<file path="src/rtl/crop_video_config_pkg_hdl.sv">
// Shared definitions for the crop video configuration slave:
// register addresses, STATUS/CTRL bit positions, the crop window struct
// used for the shadow/staged/active sets, and the FSM state type.
package crop_video_config_pkg_hdl;

  // Field width of crop_window_t; the slave's DATA_W must match it.
  localparam int CROP_DATA_W = 16;

  localparam logic [2:0] ADDR_X_START = 3'd0;
  localparam logic [2:0] ADDR_Y_START = 3'd1;
  localparam logic [2:0] ADDR_WIDTH   = 3'd2;
  localparam logic [2:0] ADDR_HEIGHT  = 3'd3;
  localparam logic [2:0] ADDR_CTRL    = 3'd4;
  localparam logic [2:0] ADDR_STATUS  = 3'd5;

  localparam int CTRL_COMMIT    = 0;
  localparam int STATUS_PENDING = 0;
  localparam int STATUS_ERROR   = 1;

  typedef struct packed {
    logic [CROP_DATA_W-1:0] x_start;
    logic [CROP_DATA_W-1:0] y_start;
    logic [CROP_DATA_W-1:0] width;
    logic [CROP_DATA_W-1:0] height;
  } crop_window_t;

  typedef enum logic {S_IDLE, S_RD_RESP} cfg_state_t;

  // Full-frame window used as the reset value of every set.
  function automatic crop_window_t full_frame(input int max_w, input int max_h);
    crop_window_t w;
    w.x_start = '0;
    w.y_start = '0;
    w.width   = CROP_DATA_W'(max_w);
    w.height  = CROP_DATA_W'(max_h);
    return w;
  endfunction

endpackage

</file>
<file path="src/rtl/crop_video_config_check.sv">
// Combinational legality check of a crop window against the frame size.
// Ports:
//   win   in  crop window to check
//   legal out 1 when width/height are non-zero and the window fits the frame
// Sums are one bit wider than the fields so they cannot wrap.
module crop_video_config_check
  import crop_video_config_pkg_hdl::*;
#(
  parameter int MAX_W = 1920,
  parameter int MAX_H = 1080
) (
  input  crop_window_t win,
  output logic         legal
);

  localparam logic [CROP_DATA_W:0] MAX_W_L = (CROP_DATA_W+1)'(MAX_W);
  localparam logic [CROP_DATA_W:0] MAX_H_L = (CROP_DATA_W+1)'(MAX_H);

  logic [CROP_DATA_W:0] x_end;
  logic [CROP_DATA_W:0] y_end;

  assign x_end = {1'b0, win.x_start} + {1'b0, win.width};
  assign y_end = {1'b0, win.y_start} + {1'b0, win.height};

  assign legal = (win.width != '0) && (win.height != '0) &&
                 (x_end <= MAX_W_L) && (y_end <= MAX_H_L);

endmodule

</file>
<file path="src/rtl/crop_video_config_slave.sv">
// Register-side responder for the crop configuration interface.
// Writes land in shadow registers; a CTRL commit validates the shadow set
// and stages it; the staged set reaches the active outputs only on a
// frame_start, so the crop datapath never sees a mid-frame change.
// Ports:
//   clock, reset              clock, synchronous active-high reset
//   cfg_valid/ready/write     request handshake and direction
//   cfg_addr, cfg_wdata       register address and write data
//   cfg_rvalid/rready/rdata   read response handshake and data
//   frame_start               one-cycle frame boundary pulse
//   crop_*                    active crop window
//   cfg_applied               one-cycle pulse when the active window updates
//   cfg_error                 sticky: the last commit was illegal
module crop_video_config_slave
  import crop_video_config_pkg_hdl::*;
#(
  parameter int DATA_W = 16,
  parameter int MAX_W  = 1920,
  parameter int MAX_H  = 1080
) (
  input  logic              clock,
  input  logic              reset,
  input  logic              cfg_valid,
  output logic              cfg_ready,
  input  logic              cfg_write,
  input  logic [2:0]        cfg_addr,
  input  logic [DATA_W-1:0] cfg_wdata,
  output logic              cfg_rvalid,
  input  logic              cfg_rready,
  output logic [DATA_W-1:0] cfg_rdata,
  input  logic              frame_start,
  output logic [DATA_W-1:0] crop_x_start,
  output logic [DATA_W-1:0] crop_y_start,
  output logic [DATA_W-1:0] crop_width,
  output logic [DATA_W-1:0] crop_height,
  output logic              cfg_applied,
  output logic              cfg_error
);

  localparam crop_window_t RST_WIN = full_frame(MAX_W, MAX_H);

  cfg_state_t   state, state_nxt;
  crop_window_t shadow, staged, active;
  logic         pending;
  logic         legal;
  logic         wr_en, rd_en, commit, apply;
  logic [DATA_W-1:0] rd_mux;

  crop_video_config_check #(.MAX_W(MAX_W), .MAX_H(MAX_H)) u_check (
    .win   (shadow),
    .legal (legal)
  );

  // FSM: state register
  always_ff @(posedge clock) begin
    if (reset) state <= S_IDLE;
    else       state <= state_nxt;
  end

  // FSM: next state and handshake outputs
  always_comb begin
    state_nxt  = state;
    cfg_ready  = 1'b0;
    cfg_rvalid = 1'b0;
    case (state)
      S_IDLE: begin
        cfg_ready = 1'b1;
        if (cfg_valid && !cfg_write) state_nxt = S_RD_RESP;
      end
      S_RD_RESP: begin
        cfg_rvalid = 1'b1;
        if (cfg_rready) state_nxt = S_IDLE;
      end
      default: state_nxt = S_IDLE;
    endcase
  end

  assign wr_en  = cfg_ready && cfg_valid && cfg_write;
  assign rd_en  = cfg_ready && cfg_valid && !cfg_write;
  assign commit = wr_en && (cfg_addr == ADDR_CTRL) && cfg_wdata[CTRL_COMMIT];
  // Apply uses the pre-edge staged set, so a same-cycle commit only
  // replaces what gets applied at the following frame_start.
  assign apply  = frame_start && pending;

  always_comb begin
    rd_mux = '0;
    case (cfg_addr)
      ADDR_X_START: rd_mux = shadow.x_start;
      ADDR_Y_START: rd_mux = shadow.y_start;
      ADDR_WIDTH:   rd_mux = shadow.width;
      ADDR_HEIGHT:  rd_mux = shadow.height;
      ADDR_STATUS: begin
        rd_mux[STATUS_PENDING] = pending;
        rd_mux[STATUS_ERROR]   = cfg_error;
      end
      default: rd_mux = '0;
    endcase
  end

  always_ff @(posedge clock) begin
    if (reset) begin
      shadow      <= RST_WIN;
      staged      <= RST_WIN;
      active      <= RST_WIN;
      pending     <= 1'b0;
      cfg_error   <= 1'b0;
      cfg_applied <= 1'b0;
      cfg_rdata   <= '0;
    end else begin
      cfg_applied <= apply;
      if (rd_en) cfg_rdata <= rd_mux;

      if (wr_en) begin
        case (cfg_addr)
          ADDR_X_START: shadow.x_start <= cfg_wdata;
          ADDR_Y_START: shadow.y_start <= cfg_wdata;
          ADDR_WIDTH:   shadow.width   <= cfg_wdata;
          ADDR_HEIGHT:  shadow.height  <= cfg_wdata;
          default: ;
        endcase
      end

      if (apply) begin
        active  <= staged;
        pending <= 1'b0;
      end

      // Later assignments win: a legal commit keeps pending set even
      // when an apply happens in the same cycle.
      if (commit) begin
        if (legal) begin
          staged    <= shadow;
          pending   <= 1'b1;
          cfg_error <= 1'b0;
        end else begin
          cfg_error <= 1'b1;
        end
      end
    end
  end

  assign crop_x_start = active.x_start;
  assign crop_y_start = active.y_start;
  assign crop_width   = active.width;
  assign crop_height  = active.height;

endmodule

</file>
<file path="config.mk">
export PLATFORM = ihp-sg13g2
export DESIGN_NAME = crop_video_config_slave
export DESIGN_NICKNAME = d
export VERILOG_FILES = /design/src/rtl/crop_video_config_pkg_hdl.sv /design/src/rtl/crop_video_config_check.sv /design/src/rtl/crop_video_config_slave.sv
export SDC_FILE = /design/constraint.sdc
export NUM_CORES = 1
export LEC_CHECK = 0
export BUFFER_PORTS_ARGS = -buffer_cell sg13g2_buf_2
export CORE_MARGIN = 24
export CORE_UTILIZATION = 55
export DETAILED_ROUTE_END_ITERATION = 6
export GPL_ROUTABILITY_DRIVEN = 0
export PLACE_DENSITY = 0.83
export SLEW_MARGIN = 20
export SYNTH_ARGS = -nofsm -noshare
export SYNTH_HDL_FRONTEND = slang
export SYNTH_SLANG_ARGS = --single-unit
</file>
<file path="constraint.sdc">
create_clock -name clock -period 3.7 [get_ports clock]
set_input_delay 0.74 -clock clock [delete_from_list [all_inputs] [get_ports clock]]
set_output_delay 0.74 -clock clock [all_outputs]
set_load 0.01 [all_outputs]
</file>
### Word level (Yosys, flattened, before mapping)

Index checks and enable logic that the tools add are counted.
W data, S select, Z words.

| storage, ports and cells | value |
|---|---|
| register bits after elaboration | 212 |
| input port bits | 25 |

| cells by class | value |
|---|---|
| $lt $le $gt $ge | 2 |
| equal/unequal tests | 5 |
| muxes and demuxes | 11 |
| $add $sub $neg | 2 |
| bitwise logic cells | 1 |
| reductions and logical operators | 19 |

Operators by type and width:

| kind | number |
|---|---|
| $pmux W14 S4 | 1 |
| $add A16 B16 Y17 | 2 |
| $le A17 B11 Y1 const B | 2 |
| $reduce_bool A16 Y1 | 2 |
| $logic_and A1 B1 Y1 | 10 |
| $pmux W2 S5 | 1 |
| $reduce_and A2 Y1 | 5 |
| $mux W1 | 8 |
| $eq A3 B2 Y1 const B | 2 |
| $eq A3 B3 Y1 const B | 2 |
| $eq A3 B1 Y1 const B | 1 |
| $logic_not A3 Y1 | 1 |
| $pmux W1 S2 | 1 |
| $logic_not A1 Y1 | 1 |
| $not A1 Y1 | 1 |

### Logic depth before layout (Yosys ltp)

Gate-level depths: netlist (run 1).

| depth | value |
|---|---|
| word-level depth | 6 |
| gate-level depth with buffers | 17 |
| mapped depth without buffers | 11 |

### Modules after synthesis

Synthesis (run 1) repeated with hierarchy kept, for this count alone.

| unflattened totals | value |
|---|---|
| cells, all modules | 1270 |
| area total of the unflattened synthesis | 20155.9 µm² |

Modules (own cells, without submodules):

| module | area each (µm²) | times used | cells each |
|---|---|---|---|
| crop_video_config_slave | 16912.0 | 1 | 950 |
| crop_video_config_check | 3243.9 | 1 | 320 |

### Worst setup path after synthesis (run 1)

No wires, ideal clock.

| path | value |
|---|---|
| kind | in2reg |
| start | input cfg_addr[0] |
| end | register staged[17] in the netlist's numbering |
| path buffers | 5 |
| path slack | 1228 ps |
| arrival | 2349 ps |
| cell stages on the path | 14 |
| setup time | 123 ps |
| cell sequence | buf_1 -> nor2_1 -> nand3_1 -> nor3_1 -> nand4_1 -> a221oi_1 -> nand4_1 -> nor4_2 -> buf_8 -> and2_1 -> buf_8 -> buf_16 -> buf_16 -> mux2_2 |

| on the way | value |
|---|---|
| word-level cells in the longest chain between the ends | 4 |

RTL lines:

| what | RTL line | source |
|---|---|---|
| from (decl) | crop_video_config_slave.sv:26 | `input logic [2:0] cfg_addr,` |
| $eq A3 B3 Y1 | crop_video_config_slave.sv:80 | `assign commit = wr_en && (cfg_addr == ADDR_CTRL) && cfg_wdata[CTRL_COMMIT];` |
| $logic_and A1 B1 Y1 (2 in series) | crop_video_config_slave.sv:80 |  |
| $reduce_and A2 Y1 (no source line) | -- |  |
| to (signal assigned) | crop_video_config_slave.sv:132 | `staged <= shadow;` |
| to (decl) | crop_video_config_slave.sv:43 | `crop_window_t shadow, staged, active;` |

Every way passes these cells.
A chain may end at the register's enable or synchronous reset.

### Final worst setup path (run 1)

| path | value |
|---|---|
| start | register shadow[18] in the netlist's numbering |
| end | register staged[43] in the netlist's numbering |

| on the way | value |
|---|---|
| word-level cells in the longest chain between the ends | 5 |
| elaborated cells between the ends (all ways) | 7 |
| those cells by class | add/sub (1); order compare (1); reduce/logical (5) |

RTL lines:

| what | RTL line | source |
|---|---|---|
| from (decl) | crop_video_config_slave.sv:43 |  |
| $add A16 B16 Y17 or $reduce_bool A16 Y1 (tied branches) | crop_video_config_check.sv:22, crop_video_config_check.sv:25 |  |
| $le A17 B11 Y1 or $logic_and A1 B1 Y1 (tied branches) | crop_video_config_check.sv:26, crop_video_config_check.sv:25 |  |
| $logic_and A1 B1 Y1 * | crop_video_config_check.sv:25 | `assign legal = (win.width != '0) && (win.height != '0) &&` |
| $logic_and A1 B1 Y1 * | crop_video_config_check.sv:26 | `(x_end <= MAX_W_L) && (y_end <= MAX_H_L);` |
| $reduce_and A2 Y1 (no source line) * | -- |  |

Every way passes the cells marked *; elsewhere a longest branch is shown, timed or not.

==> results.py, run 1 <==
metrics = {
    "route": {
        "vias": 9988,
        "drt_wl_total_microns": 43160,
        "wl_metal3_microns": 18810,
        "via_per_inst": 5.879,
        "drtIter0Drc": 592,
        "drc_errors": 0,
        "wire_per_inst_microns": 25.41,
        "wl_metal4_microns": 2269,
        "postRouteAntennaNets": 0,
        "wl_metal2_microns": 21900,
        "drtPass1Iterations": 5,
    },
    "cts": {
        "cts_tree": "built",
        "holdBufCountCts": 0,
        "htree_num_levels": 2,
        "cts_root_buf": "buf_8",
        "insertion_delay_ns": 0.31,
        "cts_setup_buffers": 0,
        "clk_path_buf_depth": 3,
        "clock_sinks": 212,
        "cts_made_buffers": 32,
        "post_cts_resized": 0,
        "cts.clk_slew.worst_paths_ns": 0.03,
    },
    "sta": {
        "whs_ns": 0.2757,
        "finalSetupViolations": 0,
        "fin_ws_ns": 0.7953,
        "finalCriticalPeriod_ns": 2.905,
        "skew_ns": 0.01275,
        "drv_slew": 0,
        "fmax_ghz": 0.3443,
        "hold_viol": 0,
        "rsz0062_at_grt": "no",
        "fin_crit_sh_pct": 78.50,
        "finalSetupTns_ns": 0,
        "drv_fanout": 0,
        "worst_pin_slew_ns": 0.4389,
        "worst_slew_margin_rel_pct": 82.49,
    },
    "synthesis": {
        "synth_area_sq_um": 21520,
        "synth-xor-area-share_pct": 2.428,
        "avgSynthCellArea_sq_um": 15.72,
        "seq_area_frac_synth_pct": 48.26,
        "synthSimpleGateAreaFrac_pct": 23.41,
        "yosysUniqueCellTypes": 40,
        "synth-compound-area-share_pct": 12.03,
        "synthMuxAreaShare_pct": 5.641,
        "ys_ff_latch": 212,
        "synth_cells": 1369,
        "synth-warning-count": 1,
        "synth_comb_area_leader": "simple AND/OR/NAND/NOR gates",
    },
    "placed_design": {
        "placed_cells": 1665,
        "placed_cell_area_sq_um": 23330,
        "port_buffers": 108,
        "post-place-ws_ns": 0.7826,
        "hpwlAfterDp_microns": 34090,
    },
    "grt": {
        "antenna_found_initial": 0,
        "first_global_vias": 9828,
        "grtUsageTotal_pct": 9.154,
        "overflow": 0,
        "grt_max_degree": 9,
        "grt_pass1_wl_microns": 66620,
    },
    "die": {
        "initial_core_util_pct": 56.45,
        "coreArea_sq_um": 38120,
        "ios": 109,
        "std_cell_rows": 51,
        "taps": 0,
        "die_h_microns": 245.8,
        "fp.dieArea_sq_um": 60420,
        "die_w_microns": 245.8,
    },
    "finish": {
        "postLayoutCellArea_sq_um": 24730,
        "post-route-util_pct": 64.86,
        "num_antenna_cells": 0,
        "fin_cells": 1699,
        "syn_to_final_growth_pct": 14.90,
        "final_net_count": 1724,
        "layout-drive-gt1-share_pct": 9.535,
    },
    "pwr": {
        "intPower_mw": 4.342,
        "power_frac_comb_pct": 3.6,
        "power_density_nw_per_um2": 207.6,
        "seq_power_share_pct": 60.5,
        "swShare_pct": 15.39,
        "clkPwrFrac_pct": 35.9,
        "netSwitchingPower_mw": 0.7902,
        "power.total_mw": 5.133,
        "vdd_drop_max_v": 0.003460,
        "leakagePower_nw": 958.8,
    },
    "job": {
        "cap_violations": 0,
    },
    "run_status": {
        "outcome": "completed",
    },
    "worst_hold_path": {
        "hold_class": "flip-flop to flip-flop",
    },
    "critical_path": {
        "cpPeakStageDelay_ns": 0.27,
        "critPathKind": "flip-flop to flip-flop",
        "worstPathRequired_ns": 3.88,
        "worstPathMaxFanout": 8,
        "start_kind": "flip-flop",
        "endpoint_kind": "flip-flop",
        "crit_arrival_ns": 3.08,
        "slowest_stage": "dfrbpq_1",
        "cp_cell_sequence": "nand2_2, a221oi_1, a221oi_1, nor3_1, mux2_2, a221oi_1, nor4_1, a21o_1, nor4_2, and2_1, buf_1, buf_1, buf_1, nor3_1",
    },
}
cell families (layout without fill, tap and decap cells):
family,Yosys count,in the layout
xor+xnor,36,36
mux,65,65
compound gates,265,265
buf+inv,179,298
flops,212,212
other cells,1,212
simple gates,611,611
power groups by stage:
| stage | clock network (mW) | logic (mW) | registers, mW |
|---|---|---|---|
| 5_1_grt | 1.93 | 0.207 | 3.10 |
| 3_3_place_gp | 0 | 0.176 | 3.13 |
| 4_1_cts | 1.86 | 0.180 | 3.10 |
| 3_5_place_dp | 0 | 0.179 | 3.13 |
| 2_1_floorplan | 0 | 0.131 | 3.12 |
| 6_report | 1.84 | 0.186 | 3.10 |
layout make-up:
cell class / instances / area [sq um]
clock buffer: 33 / 1388
clock inverter: 1 / 10.89
fill: 1924 / 13400
inverter: 41 / 223.2
multi-input combinational: 977 / 9366
sequential: 212 / 10390
tie: 212 / 1539
timing repair buffer: 223 / 1814
synth_stat cells, drive strengths merged:
library cell / n / area (sq um)
nand2: 266 / 1941
dfrbpq: 212 / 10390
a21oi: 168 / 1524
buf: 136 / 1510
nor2: 107 / 787.4
nor2b: 82 / 743.9
mux2: 64 / 1176
o21ai: 42 / 381.0
inv: 41 / 223.2
nor3: 41 / 379.2
or2: 36 / 326.6
a22oi: 29 / 314.6
a221oi: 21 / 304.8
xor2: 20 / 290.3
and2: 18 / 163.3
nor4: 18 / 228.6
xnor2: 16 / 232.2
nand3: 12 / 108.9
nand2b: 10 / 90.72
nand3b: 6 / 76.20
a21o: 5 / 65.32
nand4: 4 / 43.55
or3: 4 / 52.62
and3: 3 / 38.10
and4: 2 / 29.03
dlygate4sd2: 2 / 29.03
or4: 2 / 29.03
mux4: 1 / 38.10
tiehi: 1 / 7.258
registers in the layout, indices dropped and copies added, names as in the netlist:
signal        cells
crop_x_start     16
crop_height      16
cfg_error         1
pending           1
crop_y_start     16
staged           64
cfg_rdata        16
cfg_applied       1
crop_width       16
state             1
shadow           64
metal layers:
metal | vias to the layer above | share of wire (%) | global-route usage, %
Metal5 | - | 0.45 | 0.005647
Metal4 | 22 | 5.3 | 0.4254
Metal3 | 319 | 44 | 14.43
Metal2 | 4487 | 51 | 22.66
Metal1 | 5160 | - | -
worst max-delay path, delay by kind of cell, from the launching register on:
kind,cells,cell delay (ns)
AOI/OAI and AO/OA,4,0.75
muxes,1,0.24
DFF,1,0.27
buffers and inverters,3,0.62
and+or+nand+nor,6,0.88
cell usage in the layout (no fill, tap or decap), types with 15 or more instances in the layout:
| cell type | count |
|---|---|
| nor3_1 | 40 |
| a21oi_1 | 168 |
| xnor2_1 | 16 |
| nor4_1 | 15 |
| nor2b_1 | 82 |
| dfrbpq_1 | 212 |
| mux2_1 | 56 |
| nand2_1 | 263 |
| buf_2 | 108 |
| inv_1 | 41 |
| buf_16 | 28 |
| tiehi | 212 |
| a22oi_1 | 29 |
| buf_1 | 115 |
| a221oi_1 | 21 |
| nor2_1 | 104 |
| and2_1 | 18 |
| o21ai_1 | 42 |
| or2_1 | 36 |
| xor2_1 | 20 |
worst paths after layout:
| kind | endpoint | startpoint | cells past startpoint | slack (ns) |
|---|---|---|---|---|
| min | staged[30]$_SDFFE_PP0P_ | staged[30]$_SDFFE_PP0P_ | 2 | 0.28 |
| max reg2reg | staged[43]$_SDFFE_PP0P_ | shadow[18]$_SDFFE_PP0P_ | 14 | 0.80 |
| min reg2reg | staged[30]$_SDFFE_PP0P_ | staged[30]$_SDFFE_PP0P_ | 2 | 0.28 |
| max | staged[43]$_SDFFE_PP0P_ | shadow[18]$_SDFFE_PP0P_ | 14 | 0.80 |
Power figures use the tool's default switching activity.
==> run 2: changes to the inputs <==
Clock period 3.7 ns to 3 ns, I/O delays scaled along.
==> results.py, run 2 (synthesized netlist as in run 1, its figures left out) <==
metrics = {
    "run_status": {
        "outcome": "completed",
    },
    "die": {
        "ios": 109,
        "std_cell_rows": 51,
        "coreArea_sq_um": 38120,
        "initial_core_util_pct": 56.45,
        "die_h_microns": 245.8,
        "die_w_microns": 245.8,
        "taps": 0,
        "fp.dieArea_sq_um": 60420,
    },
    "finish": {
        "post-route-util_pct": 64.91,
        "layout-drive-gt1-share_pct": 9.641,
        "layout_common_cells": "nand2_1, dfrbpq_1, tiehi, a21oi_1, buf_1",
        "syn_to_final_growth_pct": 14.98,
        "num_antenna_cells": 0,
        "layout_commonest_cell": "nand2_1",
        "final_net_count": 1726,
        "largest_registers": "shadow: 64 flops, staged: 64 flops",
        "n_fill_cell": 1898,
    },
    "cts": {
        "cts_tree": "built",
        "cts_root_buf": "buf_8",
        "cts.clk_slew.worst_paths_ns": 0.03,
        "post_cts_resized": 0,
        "clk_path_buf_depth": 3,
        "htree_num_levels": 2,
        "insertion_delay_ns": 0.31,
        "cts_made_buffers": 32,
        "clock_sinks": 212,
        "cts_setup_buffers": 0,
        "holdBufCountCts": 0,
    },
    "pwr": {
        "seq_power_share_pct": 60.2,
        "intPower_mw": 5.356,
        "power_frac_comb_pct": 3.6,
        "swShare_pct": 15.79,
        "vdd_drop_max_v": 0.006263,
        "power_density_nw_per_um2": 257.1,
        "clkPwrFrac_pct": 36.2,
        "netSwitchingPower_mw": 1.004,
        "leakagePower_nw": 962.3,
    },
    "route": {
        "drtPass1Iterations": 5,
        "via_per_inst": 5.867,
        "vias": 9979,
        "drt_wl_total_microns": 44000,
        "wire_per_inst_microns": 25.87,
        "drtIter0Drc": 661,
        "postRouteAntennaNets": 0,
        "drc_errors": 0,
    },
    "critical_path": {
        "crit_buf_inv": 2,
        "cpPeakStageDelay_ns": 0.28,
        "crit_arrival_ns": 2.92,
        "r2r_start": "shadow[18]$_SDFFE_PP0P_",
        "endpoint_kind": "flip-flop",
        "path_common_cell": "a221oi_1",
        "cp_cell_sequence": "nand2_2, a221oi_1, a221oi_1, nor3_1, mux2_2, a221oi_1, nor4_1, a21o_1, nor4_2, and2_1, buf_1, buf_1, nor3_1",
        "worstPathMaxFanout": 8,
        "worstPathRequired_ns": 3.18,
        "crit_start": "shadow[18]$_SDFFE_PP0P_",
        "critPathKind": "flip-flop to flip-flop",
        "start_kind": "flip-flop",
        "critPathTopFamily": "simple AND/OR/NAND/NOR gates",
        "slowest_stage": "and2_1",
    },
    "placed_design": {
        "hpwlAfterDp_microns": 34060,
        "post-place-ws_ns": 0.3076,
        "port_buffers": 108,
    },
    "grt": {
        "grtUsageTotal_pct": 9.345,
        "overflow": 0,
        "grt_pass1_wl_microns": 67800,
        "groute.layer.metal3.usage_pct": 14.14,
        "metal2_usage_pct": 23.90,
        "first_global_vias": 9848,
        "antenna_found_initial": 0,
        "grt_max_degree": 9,
        "use_metal4_pct": 0.4184,
        "busiest_layer": "Metal2",
    },
    "sta": {
        "rsz0062_at_grt": "no",
        "drv_fanout": 0,
        "fin_crit_sh_pct": 91.42,
        "fmax_ghz": 0.3646,
        "drv_slew": 0,
        "finalCriticalPeriod_ns": 2.742,
        "finalSetupViolations": 0,
        "fin_ws_ns": 0.2575,
        "worst_slew_margin_rel_pct": 85.06,
        "hold_viol": 0,
        "skew_ns": 0.01226,
        "worst_pin_slew_ns": 0.3746,
        "finalSetupTns_ns": 0,
    },
    "worst_hold_path": {
        "hold_class": "flip-flop to flip-flop",
        "min_from": "staged[13]$_SDFFE_PP0P_",
    },
    "job": {
        "cap_violations": 0,
    },
}
## run 2: cell types whose count changed in the layout (fill, tap and decap cells not counted)
cell / before / now
buf_2: 108 / 110
## run 2: layout make-up
cell class / instances / area (sq um) / area share [%]
inverter: 41 / 223.2 / 0.9019
timing repair buffer: 225 / 1833 / 7.406
tie: 212 / 1539 / 6.218
clock buffer: 33 / 1388 / 5.609
clock inverter: 1 / 10.89 / 0.04399
multi-input combinational: 977 / 9366 / 37.85
sequential: 212 / 10390 / 41.97
## run 2: final timing paths
check | slack, ns | cells after the start | endpoint
min | 0.27 | 2 | staged[13]$_SDFFE_PP0P_
max | 0.26 | 13 | staged[60]$_SDFFE_PP0P_
min reg2reg | 0.27 | 2 | staged[13]$_SDFFE_PP0P_
max reg2reg | 0.26 | 13 | staged[60]$_SDFFE_PP0P_
## run 2: power by group through the flow
stage | logic, mW | registers, mW | clock network [mW]
after global placement | 0.216 | 3.86 | 0
after global routing | 0.255 | 3.83 | 2.42
final | 0.230 | 3.83 | 2.30
after floorplan | 0.162 | 3.85 | 0
after CTS | 0.222 | 3.83 | 2.31
after detailed placement | 0.220 | 3.86 | 0
## run 2: metal layers
metal,wire [microns],up-vias
Metal1,-,5155
Metal5,5,-
Metal4,2371,2
Metal3,18680,311
Metal2,22940,4511
## run 2: worst reg2reg max path, stage delays in order (launching register included)
cell and delay (ns):
dfrbpq_1 0.27, nand2_2 0.11, a221oi_1 0.25, a221oi_1 0.18
nor3_1 0.26, mux2_2 0.24, a221oi_1 0.16, nor4_1 0.08
a21o_1 0.13, nor4_2 0.19, and2_1 0.28, buf_1 0.22
buf_1 0.19, nor3_1 0.07
## run 2: per-stage QoR
step                      area [sq um]  hold slack, ns  cells  power, mW
after global routing             24740          0.2852   1701      6.502
after global placement           23350          0.2648   1667      4.075
after floorplan                  23050          0.2532   1580      4.013
after detailed placement         23350          0.2668   1667      4.080
after CTS                        24740          0.2765   1701      6.362
final                            24740          0.2746   1701      6.361
==> run 3: changes to the inputs <==
Settings changed: CORE_ASPECT_RATIO set to 1.4, PLACE_DENSITY 0.83 to 0.84, SYNTH_HIERARCHICAL set to 1.
==> results.py, run 3 <==
metrics = {
    "critical_path": {
        "crit_arrival_ns": 2.97,
        "crit_buf_inv": 4,
        "worstPathRequired_ns": 3.16,
        "critPathKind": "flip-flop to flip-flop",
        "cpPeakStageDelay_ns": 0.26,
        "slowest_stage": "dfrbpq_1",
        "cp_cell_sequence": "nor2_1, or3_1, or2_1, a221oi_1, buf_2, nor4_1, or4_1, xnor2_1, or4_1, or4_1, nor4_2, inv_1, or4_1, buf_1, buf_1, nand2_1, nand3_1",
        "critPathTopFamily": "simple AND/OR/NAND/NOR gates",
        "start_kind": "flip-flop",
        "worstPathMaxFanout": 8,
        "endpoint_kind": "flip-flop",
        "path_common_cell": "or4_1",
    },
    "route": {
        "via_per_inst": 6.134,
        "drc_errors": 0,
        "drtIter0Drc": 711,
        "drt_wl_total_microns": 45670,
        "drtPass1Iterations": 5,
        "postRouteAntennaNets": 0,
        "wire_per_inst_microns": 27.12,
        "vias": 10330,
    },
    "cts": {
        "htree_num_levels": 2,
        "cts.clk_slew.worst_paths_ns": 0.03,
        "clock_sinks": 212,
        "cts_root_buf": "buf_8",
        "insertion_delay_ns": 0.30,
        "cts_tree": "built",
        "clk_path_buf_depth": 3,
        "cts_made_buffers": 32,
    },
    "synthesis": {
        "synth_area_sq_um": 20160,
        "synth_most_common_cell": "nand2_1",
        "synth-warning-count": 4,
        "synth_top_area_share_pct": 51.53,
        "ys.flop_type": "dfrbpq_1",
        "yosysUniqueCellTypes": 34,
        "ys_top_cells_by_area": "dfrbpq_1, nand2_1, a21oi_1",
        "synth_cells": 1270,
        "synth_top_area_cell": "dfrbpq_1",
        "seq_area_frac_synth_pct": 51.53,
        "ys_ff_latch": 212,
        "synth_common_cells": "nand2_1, dfrbpq_1, a21oi_1",
        "avgSynthCellArea_sq_um": 15.87,
    },
    "finish": {
        "layout_common_cells": "nand2_1, tiehi, dfrbpq_1, a21oi_1, buf_1",
        "final_net_count": 1709,
        "fin_cells": 1684,
        "num_antenna_cells": 0,
        "syn_to_final_growth_pct": 20.79,
        "layout-drive-gt1-share_pct": 9.264,
        "layout_commonest_cell": "nand2_1",
        "postLayoutCellArea_sq_um": 24350,
        "largest_registers": "shadow: 64 flops, staged: 64 flops",
    },
    "sta": {
        "drv_fanout": 0,
        "hold_viol": 0,
        "worst_pin_slew_ns": 0.4751,
        "drv_slew": 0,
        "worst_slew_margin_rel_pct": 81.05,
        "finalSetupViolations": 0,
        "skew_ns": 0.007921,
        "finalCriticalPeriod_ns": 2.814,
        "fin_crit_sh_pct": 93.79,
        "whs_ns": 0.2958,
        "fmax_ghz": 0.3554,
    },
    "die": {
        "fp.dieArea_sq_um": 57590,
        "ios": 109,
        "coreArea_sq_um": 36080,
        "taps": 0,
        "die_h_microns": 274.5,
        "die_w_microns": 209.8,
        "initial_core_util_pct": 55.87,
        "std_cell_rows": 59,
    },
    "run_status": {
        "outcome": "completed",
    },
    "grt": {
        "first_global_vias": 10060,
        "grt_max_degree": 9,
        "grt_pass1_wl_microns": 70030,
        "antenna_found_initial": 0,
        "grtUsageTotal_pct": 10.23,
        "overflow": 0,
    },
    "pwr": {
        "power_density_nw_per_um2": 259.6,
        "swShare_pct": 15.32,
        "seq_power_share_pct": 60.4,
        "intPower_mw": 5.351,
        "netSwitchingPower_mw": 0.9682,
        "vdd_drop_max_v": 0.01002,
        "clkPwrFrac_pct": 36.1,
        "leakagePower_nw": 856.6,
        "power_frac_comb_pct": 3.5,
    },
    "placed_design": {
        "placed_cell_area_sq_um": 22940,
        "placed_cells": 1649,
        "hpwlAfterDp_microns": 36580,
        "port_buffers": 108,
    },
    "worst_hold_path": {
        "hold_class": "flip-flop to flip-flop",
    },
    "job": {
        "cap_violations": 0,
    },
}
run 3: power groups by stage:
stage	Combinational, mW	Clock (mW)	Sequential [mW]
after floorplan	0.143	0	3.85
after global placement	0.208	0	3.85
after detailed placement	0.211	0	3.85
after CTS	0.212	2.29	3.82
after global routing	0.243	2.39	3.82
final	0.221	2.28	3.82
run 3: worst min-delay path, stage by stage (launching register included):
cell and delay (ns):
dfrbpq_1 0.17, nand2_1 0.04, a21oi_1 0.05
run 3: kinds of logic (layout without fill, tap and decap cells):
group	after synthesis	after routing	synth area share, %
buf+inv	100	303	4.240
mux	24	24	3.646
flops	212	212	51.53
compound gates	282	282	13.40
xor+xnor	29	29	2.088
simple gates	622	622	25.06
other cells	1	212	0.03601
run 3: path summary, 6_finish.rpt:
check | startpoint | endpoint | slack, ns | depth (start not counted)
max reg2reg | shadow[4]$_SDFFE_PP1P_ | staged[3]$_SDFFE_PP1P_ | 0.19 | 17
min reg2reg | crop_y_start[10]$_SDFFE_PP0P_ | crop_y_start[10]$_SDFFE_PP0P_ | 0.30 | 2
max | shadow[4]$_SDFFE_PP1P_ | staged[3]$_SDFFE_PP1P_ | 0.19 | 17
min | crop_y_start[10]$_SDFFE_PP0P_ | crop_y_start[10]$_SDFFE_PP0P_ | 0.30 | 2
run 3: cell type report:
type / count / area, sq um
clock inverter: 1 / 10.89
fill: 1763 / 11730
inverter: 26 / 141.5
tie: 212 / 1539
clock buffer: 33 / 1388
multi-input combinational: 957 / 8909
timing repair buffer: 243 / 1972
sequential: 212 / 10390
run 3: per-stage QoR:
| step | TNS [ns] | utilization [%] | worst slack (ns) | power (mW) |
|---|---|---|---|---|
| final | 0 | 67.49 | 0.1864 | 6.320 |
| after global routing | -0.001616 | 67.49 | -0.001616 | 6.446 |
| after detailed placement | 0 | 63.58 | 0.09788 | 4.060 |
| after CTS | 0 | 67.46 | 0.08200 | 6.314 |
| after global placement | 0 | 63.58 | 0.2233 | 4.056 |
| after floorplan | 0 | - | 0.4370 | 3.989 |
run 3: what timing repair did:
item,4_1_cts,5_1_grt
hold buffers,0,0
endpoints found under the hold margin,0,0
setup buffers,0,1
gates resized for setup,0,1
endpoints found under the setup margin,0,64
run 3: per-layer routing:
| metal | up-vias | global-route usage (%) | wire (microns) |
|---|---|---|---|
| Metal1 | 5128 | - | - |
| Metal2 | 4691 | 26.90 | 23520 |
| Metal3 | 498 | 14.41 | 18210 |
| Metal4 | 12 | 1.121 | 3861 |
| Metal5 | - | 0 | 78 |
